<file path="src/rtl/reg_list_sequencer_pkg.sv">
// Shared control-unit definitions for the register-list sequencer:
// sequencer state encoding, default register count and a popcount helper.
package reg_list_sequencer_pkg;

  // Default architectural register count (bitmap width).
  localparam int NUM_REGS_DEFAULT = 16;

  // Widest register bitmap the popcount helper can handle.
  localparam int POPCOUNT_MAX_W = 64;

  typedef enum logic [1:0] {
    ST_IDLE   = 2'd0,
    ST_ACTIVE = 2'd1,
    ST_DONE   = 2'd2
  } seq_state_e;

  // Number of set bits in a bitmap; narrower bitmaps are zero-extended by the caller.
  function automatic logic [7:0] popcount(input logic [POPCOUNT_MAX_W-1:0] bits);
    logic [7:0] total;
    total = '0;
    for (int i = 0; i < POPCOUNT_MAX_W; i++) begin
      total = total + {7'd0, bits[i]};
    end
    return total;
  endfunction

endpackage

</file>
<file path="src/rtl/reg_list_sequencer_if.sv">
// Handshake bundle between instruction decode / control unit (master)
// and the register-list sequencer (slave).
interface reg_list_sequencer_if
  import reg_list_sequencer_pkg::*;
#(
  parameter int NUM_REGS = NUM_REGS_DEFAULT,
  parameter int ADDR_W   = $clog2(NUM_REGS),
  parameter int CNT_W    = $clog2(NUM_REGS + 1)
);

  logic                start;
  logic [NUM_REGS-1:0] reg_list;
  logic                descending;
  logic                next;

  logic [ADDR_W-1:0]   reg_address;
  logic                valid;
  logic                last;
  logic [CNT_W-1:0]    beat;
  logic [CNT_W-1:0]    count;
  logic                busy;
  logic                done;

  modport master (
    output start, reg_list, descending, next,
    input  reg_address, valid, last, beat, count, busy, done
  );

  modport slave (
    input  start, reg_list, descending, next,
    output reg_address, valid, last, beat, count, busy, done
  );

endinterface

</file>
<file path="src/rtl/reg_list_sequencer_priority_encoder.sv">
// Picks the lowest (ascending) or highest (descending) set bit of a mask
// and reports whether any bit, or exactly one bit, is set.
module reg_priority_encoder #(
  parameter int NUM_REGS = 16,
  parameter int ADDR_W   = $clog2(NUM_REGS)
) (
  input  logic [NUM_REGS-1:0] i_mask,
  input  logic                i_descending,
  output logic [ADDR_W-1:0]   o_index,
  output logic                o_any,
  output logic                o_oneHotSingle
);

  localparam logic [NUM_REGS-1:0] ONE = NUM_REGS'(1);

  logic [NUM_REGS-1:0] w_maskMinusOne;

  // Scan order decides the winner: the last set bit visited overwrites earlier ones.
  always_comb begin
    o_index = '0;
    if (i_descending) begin
      for (int i = 0; i < NUM_REGS; i++) begin
        if (i_mask[i]) o_index = ADDR_W'(i);
      end
    end else begin
      for (int i = NUM_REGS - 1; i >= 0; i--) begin
        if (i_mask[i]) o_index = ADDR_W'(i);
      end
    end
  end

  // Clearing the lowest set bit leaves zero exactly when only one bit was set.
  always_comb begin
    w_maskMinusOne = i_mask - ONE;
    o_any          = |i_mask;
    o_oneHotSingle = o_any && ((i_mask & w_maskMinusOne) == '0);
  end

endmodule

</file>
<file path="src/rtl/reg_list_sequencer.sv">
// Register-list sequencer for block transfers (LDM/STM, push/pop).
// Latches a register bitmap on start and hands out the selected register
// indices one per accepted beat, with beat position and total count.
module reg_list_sequencer
  import reg_list_sequencer_pkg::*;
#(
  parameter int NUM_REGS = NUM_REGS_DEFAULT,
  parameter int ADDR_W   = $clog2(NUM_REGS),
  parameter int CNT_W    = $clog2(NUM_REGS + 1)
) (
  input logic                 clk,
  input logic                 reset,
  reg_list_sequencer_if.slave bus
);

  localparam logic [NUM_REGS-1:0] ONE = NUM_REGS'(1);

  seq_state_e          r_state;
  logic [NUM_REGS-1:0] r_pending;
  logic                r_descending;
  logic [CNT_W-1:0]    r_beat;
  logic [CNT_W-1:0]    r_count;

  logic [ADDR_W-1:0]         w_index;
  logic                      w_anySet;
  logic                      w_single;
  logic                      w_valid;
  logic [NUM_REGS-1:0]       w_selectMask;
  logic [POPCOUNT_MAX_W-1:0] w_listWide;
  logic [CNT_W-1:0]          w_listCount;

  reg_priority_encoder #(
    .NUM_REGS (NUM_REGS),
    .ADDR_W   (ADDR_W)
  ) u_encoder (
    .i_mask         (r_pending),
    .i_descending   (r_descending),
    .o_index        (w_index),
    .o_any          (w_anySet),
    .o_oneHotSingle (w_single)
  );

  // Popcount of the incoming list, computed on a zero-extended copy (bitmaps up to 64 regs).
  always_comb begin
    w_listWide  = POPCOUNT_MAX_W'(bus.reg_list);
    w_listCount = CNT_W'(popcount(w_listWide));
  end

  // Outputs decode the registered state and the pending bitmap.
  always_comb begin
    w_valid         = (r_state == ST_ACTIVE) && w_anySet;
    w_selectMask    = ONE << w_index;
    bus.reg_address = w_index;
    bus.valid       = w_valid;
    bus.last        = w_valid && w_single;
    bus.beat        = r_beat;
    bus.count       = r_count;
    bus.busy        = (r_state != ST_IDLE);
    bus.done        = (r_state == ST_DONE);
  end

  // Sequencer FSM: latch on start, retire one register per accepted beat, pulse done once.
  always_ff @(posedge clk) begin
    if (reset) begin
      r_state      <= ST_IDLE;
      r_pending    <= '0;
      r_descending <= 1'b0;
      r_beat       <= '0;
      r_count      <= '0;
    end else begin
      unique case (r_state)
        ST_IDLE: begin
          if (bus.start) begin
            r_pending    <= bus.reg_list;
            r_descending <= bus.descending;
            r_count      <= w_listCount;
            r_beat       <= '0;
            r_state      <= (|bus.reg_list) ? ST_ACTIVE : ST_DONE;
          end
        end
        ST_ACTIVE: begin
          if (w_valid && bus.next) begin
            r_pending <= r_pending & ~w_selectMask;
            r_beat    <= r_beat + CNT_W'(1);
            if (w_single) r_state <= ST_DONE;
          end
        end
        ST_DONE: begin
          r_state <= ST_IDLE;
        end
        default: begin
          r_state <= ST_IDLE;
        end
      endcase
    end
  end

endmodule

</file>
<file path="src/flat_wrapper.sv">
// flat-port wrapper written by rule: the top's interface ports become plain ports
module reg_list_sequencer_flat import reg_list_sequencer_pkg::*;
#(
  parameter int NUM_REGS = NUM_REGS_DEFAULT,
  parameter int ADDR_W   = $clog2(NUM_REGS),
  parameter int CNT_W    = $clog2(NUM_REGS + 1)
)
  (clk, reset, bus_start, bus_reg_list, bus_descending, bus_next, bus_reg_address, bus_valid, bus_last, bus_beat, bus_count, bus_busy, bus_done);
  reg_list_sequencer_if #(.NUM_REGS(NUM_REGS), .ADDR_W(ADDR_W), .CNT_W(CNT_W)) bus_i ();
  input logic clk;
  input logic reset;
  input wire logic [$bits(bus_i.start)-1:0] bus_start;
  input wire logic [$bits(bus_i.reg_list)-1:0] bus_reg_list;
  input wire logic [$bits(bus_i.descending)-1:0] bus_descending;
  input wire logic [$bits(bus_i.next)-1:0] bus_next;
  output wire logic [$bits(bus_i.reg_address)-1:0] bus_reg_address;
  output wire logic [$bits(bus_i.valid)-1:0] bus_valid;
  output wire logic [$bits(bus_i.last)-1:0] bus_last;
  output wire logic [$bits(bus_i.beat)-1:0] bus_beat;
  output wire logic [$bits(bus_i.count)-1:0] bus_count;
  output wire logic [$bits(bus_i.busy)-1:0] bus_busy;
  output wire logic [$bits(bus_i.done)-1:0] bus_done;
  assign bus_i.start = bus_start;
  assign bus_i.reg_list = bus_reg_list;
  assign bus_i.descending = bus_descending;
  assign bus_i.next = bus_next;
  assign bus_reg_address = bus_i.reg_address;
  assign bus_valid = bus_i.valid;
  assign bus_last = bus_i.last;
  assign bus_beat = bus_i.beat;
  assign bus_count = bus_i.count;
  assign bus_busy = bus_i.busy;
  assign bus_done = bus_i.done;
  reg_list_sequencer #(.NUM_REGS(NUM_REGS), .ADDR_W(ADDR_W), .CNT_W(CNT_W)) u_core (.clk(clk), .reset(reset), .bus(bus_i));
endmodule
</file>
<file path="config.mk">
export PLATFORM = ihp-sg13g2
export DESIGN_NAME = reg_list_sequencer_flat
export DESIGN_NICKNAME = d
export VERILOG_FILES = /design/src/rtl/reg_list_sequencer_pkg.sv /design/src/rtl/reg_list_sequencer_if.sv /design/src/rtl/reg_list_sequencer_priority_encoder.sv /design/src/rtl/reg_list_sequencer.sv /design/src/flat_wrapper.sv
export SDC_FILE = /design/constraint.sdc
export NUM_CORES = 1
export LEC_CHECK = 0
export BUFFER_PORTS_ARGS = -buffer_cell sg13g2_buf_2
export CAP_MARGIN = 30
export CELL_PAD_IN_SITES_DETAIL_PLACEMENT = 1
export CELL_PAD_IN_SITES_GLOBAL_PLACEMENT = 2
export CORE_MARGIN = 24
export CORE_UTILIZATION = 25
export CTS_BUF_LIST = sg13g2_buf_4 sg13g2_buf_8 sg13g2_buf_16
export DETAILED_ROUTE_END_ITERATION = 12
export GPL_TIMING_DRIVEN = 0
export PLACE_DENSITY_LB_ADDON = 0.1
export SYNTH_ARGS = -nofsm -noshare
export SYNTH_HDL_FRONTEND = slang
export SYNTH_SLANG_ARGS = --single-unit
</file>
<file path="constraint.sdc">
create_clock -name clk -period 2.9 [get_ports clk]
set_input_delay 0.58 -clock clk [delete_from_list [all_inputs] [get_ports clk]]
set_output_delay 0.58 -clock clk [all_outputs]
set_load 0.01 [all_outputs]
</file>
==> results of run 1 <==
==> per-stage QoR <==
step	power, uW	setup TNS [ps]
3_5_place_dp	1256	-8.405
3_3_place_gp	1244	0
6_report	1482	0
4_1_cts	1494	0
2_1_floorplan	1044	0
5_1_grt	1594	0
==> cell families after synthesis <==
| kind of cell | count (synthesis) | synth area share, % |
|---|---|---|
| AND/OR/NAND/NOR | 169 | 32.26 |
| XOR/XNOR | 25 | 7.850 |
| AO/OA/AOI/OAI | 102 | 22.48 |
| flip-flops | 29 | 30.73 |
| multiplexers | 3 | 1.177 |
| other | 1 | 0.1570 |
| buffers and inverters | 34 | 5.338 |
==> worst reg2reg max path, stage by stage (launching register included) <==
cell and delay, ps:
dfrbpq_1 230, or2_1 170, nor3_1 250, nand4_1 270, nor2b_1 150, nand2_1 80, buf_1 210, nand2_1 270
nand3b_1 180, a21oi_1 60, and3_1 100, nor4_1 90
==> metal layers <==
metal / up-vias / track usage [%]
Metal5: - / 0
Metal4: 0 / 0
Metal3: 22 / 8.790
Metal2: 1281 / 14.02
Metal1: 1446 / -
==> repair_timing <==
item                                    in CTS  in global routing
endpoints found under the hold margin        0                  0
endpoints found under the setup margin       0                  1
setup buffers                                0                  1
==> synth_stat cells, types with 4 or more instances <==
cell type,instances,area share [%]
nor2b_1,6,1.2
and2_1,15,2.9
nor3_1,8,1.6
inv_1,20,2.4
or2_1,8,1.6
a221oi_1,13,4.1
nand2b_1,7,1.4
o21ai_1,27,5.3
nor2_1,36,5.7
and3_1,4,1.1
a21o_1,5,1.4
dfrbpq_1,29,31
nand4_1,5,1.2
a21oi_1,45,8.8
nand3_1,16,3.1
or2_2,4,0.94
nor4_1,6,1.4
a22oi_1,11,2.6
nand2_1,45,7.1
buf_1,10,1.6
xnor2_1,22,6.9
==> worst min path at each step <==
stage / startpoint / endpoint / slack [ps] / cells past startpoint
after floorplan: u_core.bus.count[2]$_SDFFE_PP0P_ / u_core.bus.count[2]$_SDFFE_PP0P_ / 290 / 2
after global routing: u_core.bus.count[2]$_SDFFE_PP0P_ / u_core.bus.count[2]$_SDFFE_PP0P_ / 320 / 2
final: u_core.bus.count[2]$_SDFFE_PP0P_ / u_core.bus.count[2]$_SDFFE_PP0P_ / 300 / 2
after detailed placement: u_core.bus.count[2]$_SDFFE_PP0P_ / u_core.bus.count[2]$_SDFFE_PP0P_ / 280 / 2
after CTS: u_core.bus.count[2]$_SDFFE_PP0P_ / u_core.bus.count[2]$_SDFFE_PP0P_ / 310 / 2
after global placement: u_core.bus.count[2]$_SDFFE_PP0P_ / u_core.bus.count[2]$_SDFFE_PP0P_ / 280 / 2
==> layout make-up <==
| type | count | area (um2) |
|---|---|---|
| plain buffers | 14 | 137.9 |
| fillers | 1399 | 12580 |
| clock buffers | 9 | 130.6 |
| multi-input cells | 299 | 2948 |
| inverters | 20 | 108.9 |
| tie cells | 29 | 210.5 |
| repair buffers | 47 | 420.9 |
| clock inverters | 3 | 16.33 |
| flip-flops and latches | 29 | 1421 |
==> power breakdown <==
| part | switching [uW] | internal (uW) |
|---|---|---|
| Clock | 115 | 117 |
| Combinational | 377 | 237 |
| Sequential | 33.3 | 602 |
| Total | 525 | 956 |
==> registers in the layout, indices dropped and copies added (netlist names) <==
signal	flops
u_core.bus.beat	5
u_core.r_pending	16
u_core.r_state	2
u_core.bus.count	5
u_core.r_descending	1
==> run_results.csv, run 1 <==
group,metric,value,unit
place,detailedPlace.worstSlack,-8.405,ps
clocking,cts_tree,"done",
place,place.port_buffers,35,
detailed_routing,wirelength,13730,um
final_layout,num_antenna_cells,0,
place,hpwl,11210,um
timing,finalHoldViolCount,0,
timing,layout_setup_ws,321.9,ps
final_layout,nNetsFinal,470,
clocking,ctsRootBufferMaster,"buf_4",
synth,synth-seq-area-share,30.73,%
final_layout,drive_gt1_share,13.33,%
setup_path,cp_cell_sequence,"or2_1, nor3_1, nand2_1, nor2_1, mux2_1, nor4_1, and2_1, buf_2",
setup_path,reg2reg_depth,11,
setup_path,crit_cells,8,
setup_path,required,2320,ps
global_route,antenna_found_initial,0,
synth,synthCells,363,
setup_path,rr_startpoint,"u_core.r_pending[2]$_SDFFE_PP0P_",
place,gp_congestion,0.4814,
place,dp_cells,437,
detailed_routing,vias,2749,
synth,synth-seq-cells,29,
final_layout,final_cell_mix,"nand2_1 (45), a21oi_1 (45), buf_2 (37), nor2_1 (36)",
floorplanning,taps,0,
final_layout,fin_area,0.005394,mm2
final_layout,post_layout_nonfiller_instances,450,
detailed_routing,drt_pass1_iterations,4,
setup_path,r2r_end,"u_core.r_pending[11]$_SDFFE_PP0P_",
detailed_routing,viasPerCell,6.109,
detailed_routing,routed-wl-metal3,5973,um
setup_path,path_max_fanout,6,
setup_path,startpoint,"u_core.r_pending[2]$_SDFFE_PP0P_",
floorplanning,rows,35,
global_route,grt_pass1_vias,2994,
run,maxCapViolCount,0,
setup_path,critPathCaptureType,"output port",
setup_path,arrival,2000,ps
timing,finalCritPeriodShare,88.90,%
clocking,cts-hold-fix-buffers,0,
clocking,path_clk_slew,40,ps
setup_path,start_kind,"register",
clocking,clock_sinks,29,
floorplanning,io_pins,39,
global_route,grt_max_degree,9,
final_layout,postLayoutCoreUtil,30.02,%
floorplanning,core-area,0.01797,mm2
power_and_ir_drop,power_leakage,0.7589,uW
setup_path,cp_top_family,"simple AND/OR/NAND/NOR gates",
setup_path,slowest_delay,370,ps
setup_path,ff2ff_setup_slack,690,ps
timing,drv_fanout,0,
final_layout,syn2layout_area_growth,16.68,%
timing,setup_viol,0,
detailed_routing,drtIter0Drc,129,
clocking,cts_buffer_depth,2,
global_route,grt_usage,5.560,%
clocking,cts_made_buffers,9,
power_and_ir_drop,p_per_area,274.7,mW/mm2
detailed_routing,wl_metal4,99,um
setup_path,slowest_stage,"nor4_1",
synth,synth_top_flop_cell,"dfrbpq_1",
timing,rsz0062_at_grt,"no",
floorplanning,start_util,25.72,%
floorplanning,die_h,184.0,um
floorplanning,die_area,0.03385,mm2
detailed_routing,maxUsedRoutingLayer,"Metal4",
clocking,cts_resized,0,
run_status,status,"finished clean",
timing,whs,298.9,ps
synth,avgSynthCellArea,12.74,um2
detailed_routing,wl_metal2,7654,um
detailed_routing,wl_per_cell,30.50,um
synth,synth.distinct_cells,33,
timing,worst_slew_pin_slew,406.9,ps
clocking,clk_latency,230,ps
timing,fin_worst_skew,8.994,ps
global_route,grt-ovfl-total,0,
timing,max_freq,0.3879,GHz
place,placed_area,0.005224,mm2
floorplanning,die_w,184.0,um
timing,min_period,2578,ps
timing,finalMaxSlewViolations,0,
setup_path,criticalPathCategory,"reg2out",
detailed_routing,drt.antenna.violating_nets,0,
setup_path,crit_buf_inv,1,
power_and_ir_drop,vdd_drop_max,0.001937,V
setup_path,critPathCapture,"bus_last",
synth,syn-cell-area,0.004623,mm2
clocking,htreeDepth,3,
timing,slew_headroom,83.77,%
global_route,grt_pass1_wl,20970,um
worst_hold_path,hp-class,"reg2reg",
synth,ys_warn_count,1,
detailed_routing,drc,0,
No activity file was read; power rests on OpenSTA's default activity.
==> run 2: changes to the inputs <==
- SYNTH_HIERARCHICAL: not set -> 1
==> run_results.csv, run 2 <==
group,metric,value,unit
run_status,status,"finished clean",
clocking,htreeDepth,3,
run,maxCapViolCount,0,
setup_path,ff2ff_setup_slack,860,ps
final_layout,nFillCells,1380,
synth,yosysMostFrequentCell,"nand2_1",
detailed_routing,wl_metal2,7386,um
place,gp_congestion,0.4697,
synth,synth-seq-cells,29,
final_layout,syn2layout_area_growth,16.86,%
setup_path,start_kind,"register",
timing,finalMaxSlewViolations,0,
worst_hold_path,whs_path_depth,2,
synth,synth-seq-area-share,31.28,%
final_layout,top_register,"u_core/r_pending",
setup_path,rr_startpoint,"u_core/r_pending[0]$_SDFFE_PP0P_",
timing,min_period,2365,ps
setup_path,r2r_end,"u_core/r_pending[11]$_SDFFE_PP0P_",
detailed_routing,drt_pass1_iterations,4,
timing,whs,309.5,ps
floorplanning,core-area,0.01778,mm2
timing,rsz0062_at_grt,"no",
setup_path,arrival,1780,ps
clocking,cts_made_buffers,9,
detailed_routing,routed-wl-metal3,5333,um
detailed_routing,wl_per_cell,29.24,um
setup_path,required,2320,ps
global_route,grt_pass1_vias,2933,
setup_path,critPathCaptureType,"output port",
final_layout,largest_register_ffs,16,
clocking,cts_buffer_depth,2,
clocking,cts_setup_buffers,0,
final_layout,ff_latch_area,0.001421,mm2
synth,synthCells,354,
global_route,grt-ovfl-total,0,
clocking,cts_resized,0,
timing,finalCritPeriodShare,81.54,%
final_layout,final_common_cell,"nand2_1",
setup_path,reg2reg_depth,11,
final_layout,drive_gt1_share,12.90,%
synth,yosys.area.top_type,"dfrbpq_1",
global_route,grt_usage,5.363,%
clocking,clock_sinks,29,
clocking,ctsRootBufferMaster,"buf_4",
timing,drv_fanout,0,
synth,synth.distinct_cells,33,
clocking,path_clk_slew,40,ps
detailed_routing,wl_metal4,202,um
floorplanning,taps,0,
synth,synth_top_flop_cell,"dfrbpq_1",
setup_path,path_max_fanout,7,
detailed_routing,maxUsedRoutingLayer,"Metal4",
synth,syn-cell-area,0.004541,mm2
synth,yosys-top-cells-area,"dfrbpq_1 (31%), nand2_1 (7.4%), a21oi_1 (6.8%)",
synth,ys_warn_count,5,
detailed_routing,viasPerCell,6.181,
power_and_ir_drop,vdd_drop_max,0.003494,V
clocking,cts_tree,"done",
timing,setup_viol,0,
final_layout,nNetsFinal,462,
detailed_routing,vias,2732,
global_route,antenna_found_initial,0,
place,place.port_buffers,37,
timing,max_freq,0.4229,GHz
global_route,grt_max_degree,9,
timing,fin_tns_setup,0,ps
setup_path,criticalPathCategory,"reg2out",
timing,worst_slew_pin_slew,334.7,ps
floorplanning,die_area,0.03341,mm2
place,hpwl,10590,um
synth,synth_top_area_share,31.28,%
timing,fin_worst_skew,7.659,ps
timing,finalHoldViolCount,0,
power_and_ir_drop,power_leakage,0.7537,uW
floorplanning,die_w,182.8,um
detailed_routing,wirelength,12920,um
detailed_routing,drc,0,
clocking,cts-hold-fix-buffers,0,
clocking,clk_latency,220,ps
final_layout,multi_input_area,0.002939,mm2
detailed_routing,drt.antenna.violating_nets,0,
timing,slew_headroom,86.65,%
worst_hold_path,hold_path_end,"u_core/bus.count[4]$_SDFFE_PP0P_",
floorplanning,start_util,25.54,%
synth,avgSynthCellArea,12.83,um2
final_layout,num_antenna_cells,0,
final_layout,final_cell_mix,"nand2_1 (46), buf_2 (39), nor2_1 (34), a21oi_1 (34)",
floorplanning,rows,35,
synth,ys_top_cells_by_count,"nand2_1 (46), a21oi_1 (34), nor2_1 (34), dfrbpq_1 (29), o21ai_1 (23)",
power_and_ir_drop,p_per_area,235.0,mW/mm2
global_route,grt_pass1_wl,20300,um
worst_hold_path,worstHoldStart,"u_core/bus.count[4]$_SDFFE_PP0P_",
floorplanning,die_h,182.8,um
floorplanning,io_pins,39,
worst_hold_path,hp-class,"reg2reg",
detailed_routing,drtIter0Drc,134,
run 2: cell types whose count changed after synthesis, moves of 5 or more:
cell     previous run  this run
nor4_1              6        11
a21oi_1            45        34
nand3_1            16        22
xnor2_1            22        14
a21o_1              5        11
run 2: worst max-delay path, stage by stage, from the launching register on:
cell and delay [ps]:
dfrbpq_1 250, nor4_2 340, a21oi_1 150, o21ai_1 150, nand3b_1 130, a221oi_1 310
and2_1 150, buf_2 80
run 2: layout make-up:
type | instances | share of cell area (%)
buffer | 10 | 1.436
inverter | 18 | 1.846
tie | 29 | 3.966
clock buffer | 9 | 2.462
timing repair buffer | 48 | 7.829
multi-input combinational | 296 | 55.38
sequential | 29 | 26.77
clock inverter | 3 | 0.3077
run 2: metal layers:
metal	GRT usage [%]	vias up
Metal1	-	1445
Metal2	14.04	1252
Metal3	8.036	35
Metal4	0.06710	0
Metal5	0	-
run 2: kinds of logic (layout without fill, tap and decap cells):
logic type      after synthesis  in the layout  synth area share [%]
buf+inv                      28             88                 3.836
flops                        29             29                 31.28
simple gates                184            184                 36.76
compound gates               91             91                 21.25
other cells                   1             29                0.1598
xor+xnor                     21             21                 6.712
run 2: report_power, final:
part | internal, uW | switching (uW)
combinational | 154 | 254
sequential | 585 | 29.0
clock | 116 | 107
run 2: worst max-delay path by stage:
stage / from / depth (start not counted) / endpoint / slack (ps)
after detailed placement: bus_reg_list[14] / 12 / u_core/bus.count[4]$_SDFFE_PP0P_ / 410
after global placement: bus_reg_list[7] / 10 / u_core/bus.count[3]$_SDFFE_PP0P_ / 440
after CTS: u_core/r_pending[0]$_SDFFE_PP0P_ / 7 / bus_last / 530
final: u_core/r_pending[0]$_SDFFE_PP0P_ / 7 / bus_last / 540
after floorplan: bus_reg_list[7] / 9 / u_core/bus.count[3]$_SDFFE_PP0P_ / 870
after global routing: u_core/r_pending[0]$_SDFFE_PP0P_ / 7 / bus_last / 370
run 2: metrics by stage:
step | std cells | total power, uW | util (%) | setup WS [ps] | area (um2)
floorplan | 382 | 884.4 | - | 870.9 | 4745
global placement | 419 | 1024 | 28.57 | 436.1 | 5080
detailed placement | 430 | 1034 | 29.02 | 407.7 | 5160
CTS | 442 | 1264 | 29.85 | 527.1 | 5307
global route | 442 | 1337 | 29.85 | 370.6 | 5307
finish | 442 | 1247 | 29.85 | 535.3 | 5307
==> run 3: changes to the inputs <==
- clock period: 2.9 -> 2.16 ns (I/O delays scaled with it)
==> run_results.csv, run 3 (synthesized netlist as in run 2, its figures left out) <==
group,metric,value,unit
run_status,status,"finished clean",
setup_path,arrival,2120,ps
timing,worst_slew_pin_slew,355.1,ps
final_layout,largest_register_ffs,16,
global_route,grt_max_degree,9,
timing,fin_worst_skew,7.603,ps
power_and_ir_drop,power_leakage,0.7484,uW
clocking,cts_buffer_depth,2,
detailed_routing,wl_per_cell,28.91,um
power_and_ir_drop,p_per_area,315.1,mW/mm2
setup_path,criticalPathCategory,"in2reg",
setup_path,start_kind,"input port",
worst_hold_path,hp-class,"reg2reg",
setup_path,cp_top_family,"XOR/XNOR gates",
final_layout,nNetsFinal,470,
timing,setup_viol,0,
run,maxCapViolCount,0,
timing,finalCritPeriodShare,93.67,%
timing,max_freq,0.4942,GHz
final_layout,top_register,"u_core/r_pending",
power_and_ir_drop,comb_power_share,33.6,%
timing,layout_setup_ws,136.7,ps
power_and_ir_drop,vdd_drop_max,0.004670,V
clocking,path_clk_slew,40,ps
timing,min_period,2023,ps
power_and_ir_drop,sw_frac_of_total,31.28,%
timing,drv_fanout,0,
setup_path,slowest_stage,"xor2_1",
final_layout,ff_latch_area,0.001422,mm2
floorplanning,rows,35,
clocking,ctsRootBufferMaster,"buf_4",
place,dp_cells,430,
setup_path,crit_path_frequent_cell,"buf_2",
final_layout,multi_input_area,0.002947,mm2
floorplanning,taps,0,
setup_path,path_max_fanout,7,
power_and_ir_drop,internal_power,1165,uW
setup_path,crit_buf_inv,3,
detailed_routing,drc,0,
setup_path,slowest_delay,210,ps
final_layout,syn2layout_area_growth,18.54,%
detailed_routing,viasPerCell,6.169,
power_and_ir_drop,p_seq_share,48.6,%
power_and_ir_drop,totalPowerFinal,1696,uW
timing,finalHoldViolCount,0,
floorplanning,core-area,0.01778,mm2
place,gp_congestion,0.4697,
timing,finalMaxSlewViolations,0,
setup_path,required,2260,ps
global_route,grt_pass1_wl,20330,um
power_and_ir_drop,switchingPower,530.5,uW
setup_path,critPathCaptureType,"register",
place,place.port_buffers,37,
global_route,antenna_found_initial,0,
floorplanning,io_pins,39,
detailed_routing,drtIter0Drc,144,
final_layout,drive_gt1_share,14.22,%
timing,rsz0062_at_grt,"yes",
floorplanning,die_area,0.03341,mm2
final_layout,final_common_cell,"nand2_1",
global_route,grt_pass1_vias,2940,
final_layout,post_layout_nonfiller_instances,450,
global_route,grt-ovfl-total,0,
final_layout,nFillCells,1382,
final_layout,postLayoutCoreUtil,30.28,%
detailed_routing,drt.antenna.violating_nets,0,
timing,slew_headroom,85.84,%
floorplanning,start_util,25.54,%
global_route,grt_usage,5.366,%
detailed_routing,wirelength,13010,um
detailed_routing,drt_pass1_iterations,4,
detailed_routing,vias,2776,
floorplanning,die_h,182.8,um
clocking,clk_latency,220,ps
clocking,cts_made_buffers,9,
place,detailedPlace.worstSlack,-184.3,ps
final_layout,num_antenna_cells,0,
place,hpwl,10590,um
setup_path,cp_cell_sequence,"buf_2, xnor2_1, xnor2_1, buf_2, o21ai_1, a221oi_1, nor4_2, xor2_1, a22oi_1, buf_2, nor4_1, nor4_2",
power_and_ir_drop,clkPwrFrac,17.8,%
clocking,clock_sinks,29,
timing,whs,308.6,ps
clocking,cts_tree,"done",
floorplanning,die_w,182.8,um
clocking,htreeDepth,3,
final_layout,final_cell_mix,"nand2_1 (46), buf_2 (44), nor2_1 (34), a21oi_1 (34), tiehi (29)",
==> run 3: changes by cell type in the layout (fill, tap and decap cells not counted) <==
cell,previous run,this run
buf_1,19,22
dfrbpq_2,0,1
buf_2,39,44
nor3_2,0,1
nor3_1,9,8
dfrbpq_1,29,28
==> run 3: what timing repair did <==
item | CTS | global route
endpoints found under the hold margin | 0 | 0
setup buffers | 2 | 6
pin swaps | 2 | 7
setup endpoints to repair | 1 | 5
hold buffers | 0 | 0
resized for setup | 0 | 2
==> run 3: power by group through the flow <==
| stage | registers, uW | logic [uW] | clock network (uW) |
|---|---|---|---|
| 2_1_floorplan | 822 | 365 | 0 |
| 4_1_cts | 825 | 561 | 314 |
| 3_3_place_gp | 835 | 540 | 0 |
| 5_1_grt | 831 | 645 | 340 |
| 3_5_place_dp | 834 | 554 | 0 |
| 6_report | 825 | 570 | 301 |
==> run 3: through the flow <==
stage | setup TNS [ps] | area (um2)
2_1_floorplan | 0 | 4745
3_3_place_gp | -403.6 | 5080
3_5_place_dp | -669.3 | 5160
4_1_cts | 0 | 5323
5_1_grt | -4.228 | 5383
6_report | 0 | 5383
==> run 3: tightest hold or removal path, delay by kind of cell, from the launching register on <==
| kind | cells | cell delay (ps) |
|---|---|---|
| compound gates | 1 | 50 |
| flops | 1 | 180 |
| simple gates | 1 | 40 |
==> run 3: path summary, 6_finish.rpt <==
path	start	to	slack, ps	depth (start not counted)
setup reg to reg	u_core/r_pending[6]$_SDFFE_PP0P_	u_core/r_pending[11]$_SDFFE_PP0P_	200	11
hold reg to reg	u_core/bus.count[4]$_SDFFE_PP0P_	u_core/bus.count[4]$_SDFFE_PP0P_	310	2
setup / recovery	bus_reg_list[7]	u_core/bus.count[3]$_SDFFE_PP0P_	140	12
hold / removal	u_core/bus.count[4]$_SDFFE_PP0P_	u_core/bus.count[4]$_SDFFE_PP0P_	310	2
==> run 3: area by class of cell <==
type	instances	share of cell area, %
Multi-Input combinational cell	296	54.74
Sequential cell	29	26.42
Timing Repair Buffer	56	8.965
Tie cell	29	3.910
Clock buffer	9	2.427
Inverter	18	1.820
Buffer	10	1.416
Clock inverter	3	0.3033
==> run 3: layer usage <==
metal	global-route usage, %	vias to the layer above	wire length, um
Metal5	0	-	20
Metal4	0.06710	3	183
Metal3	8.036	46	5321
Metal2	14.05	1269	7483
Metal1	-	1458	-
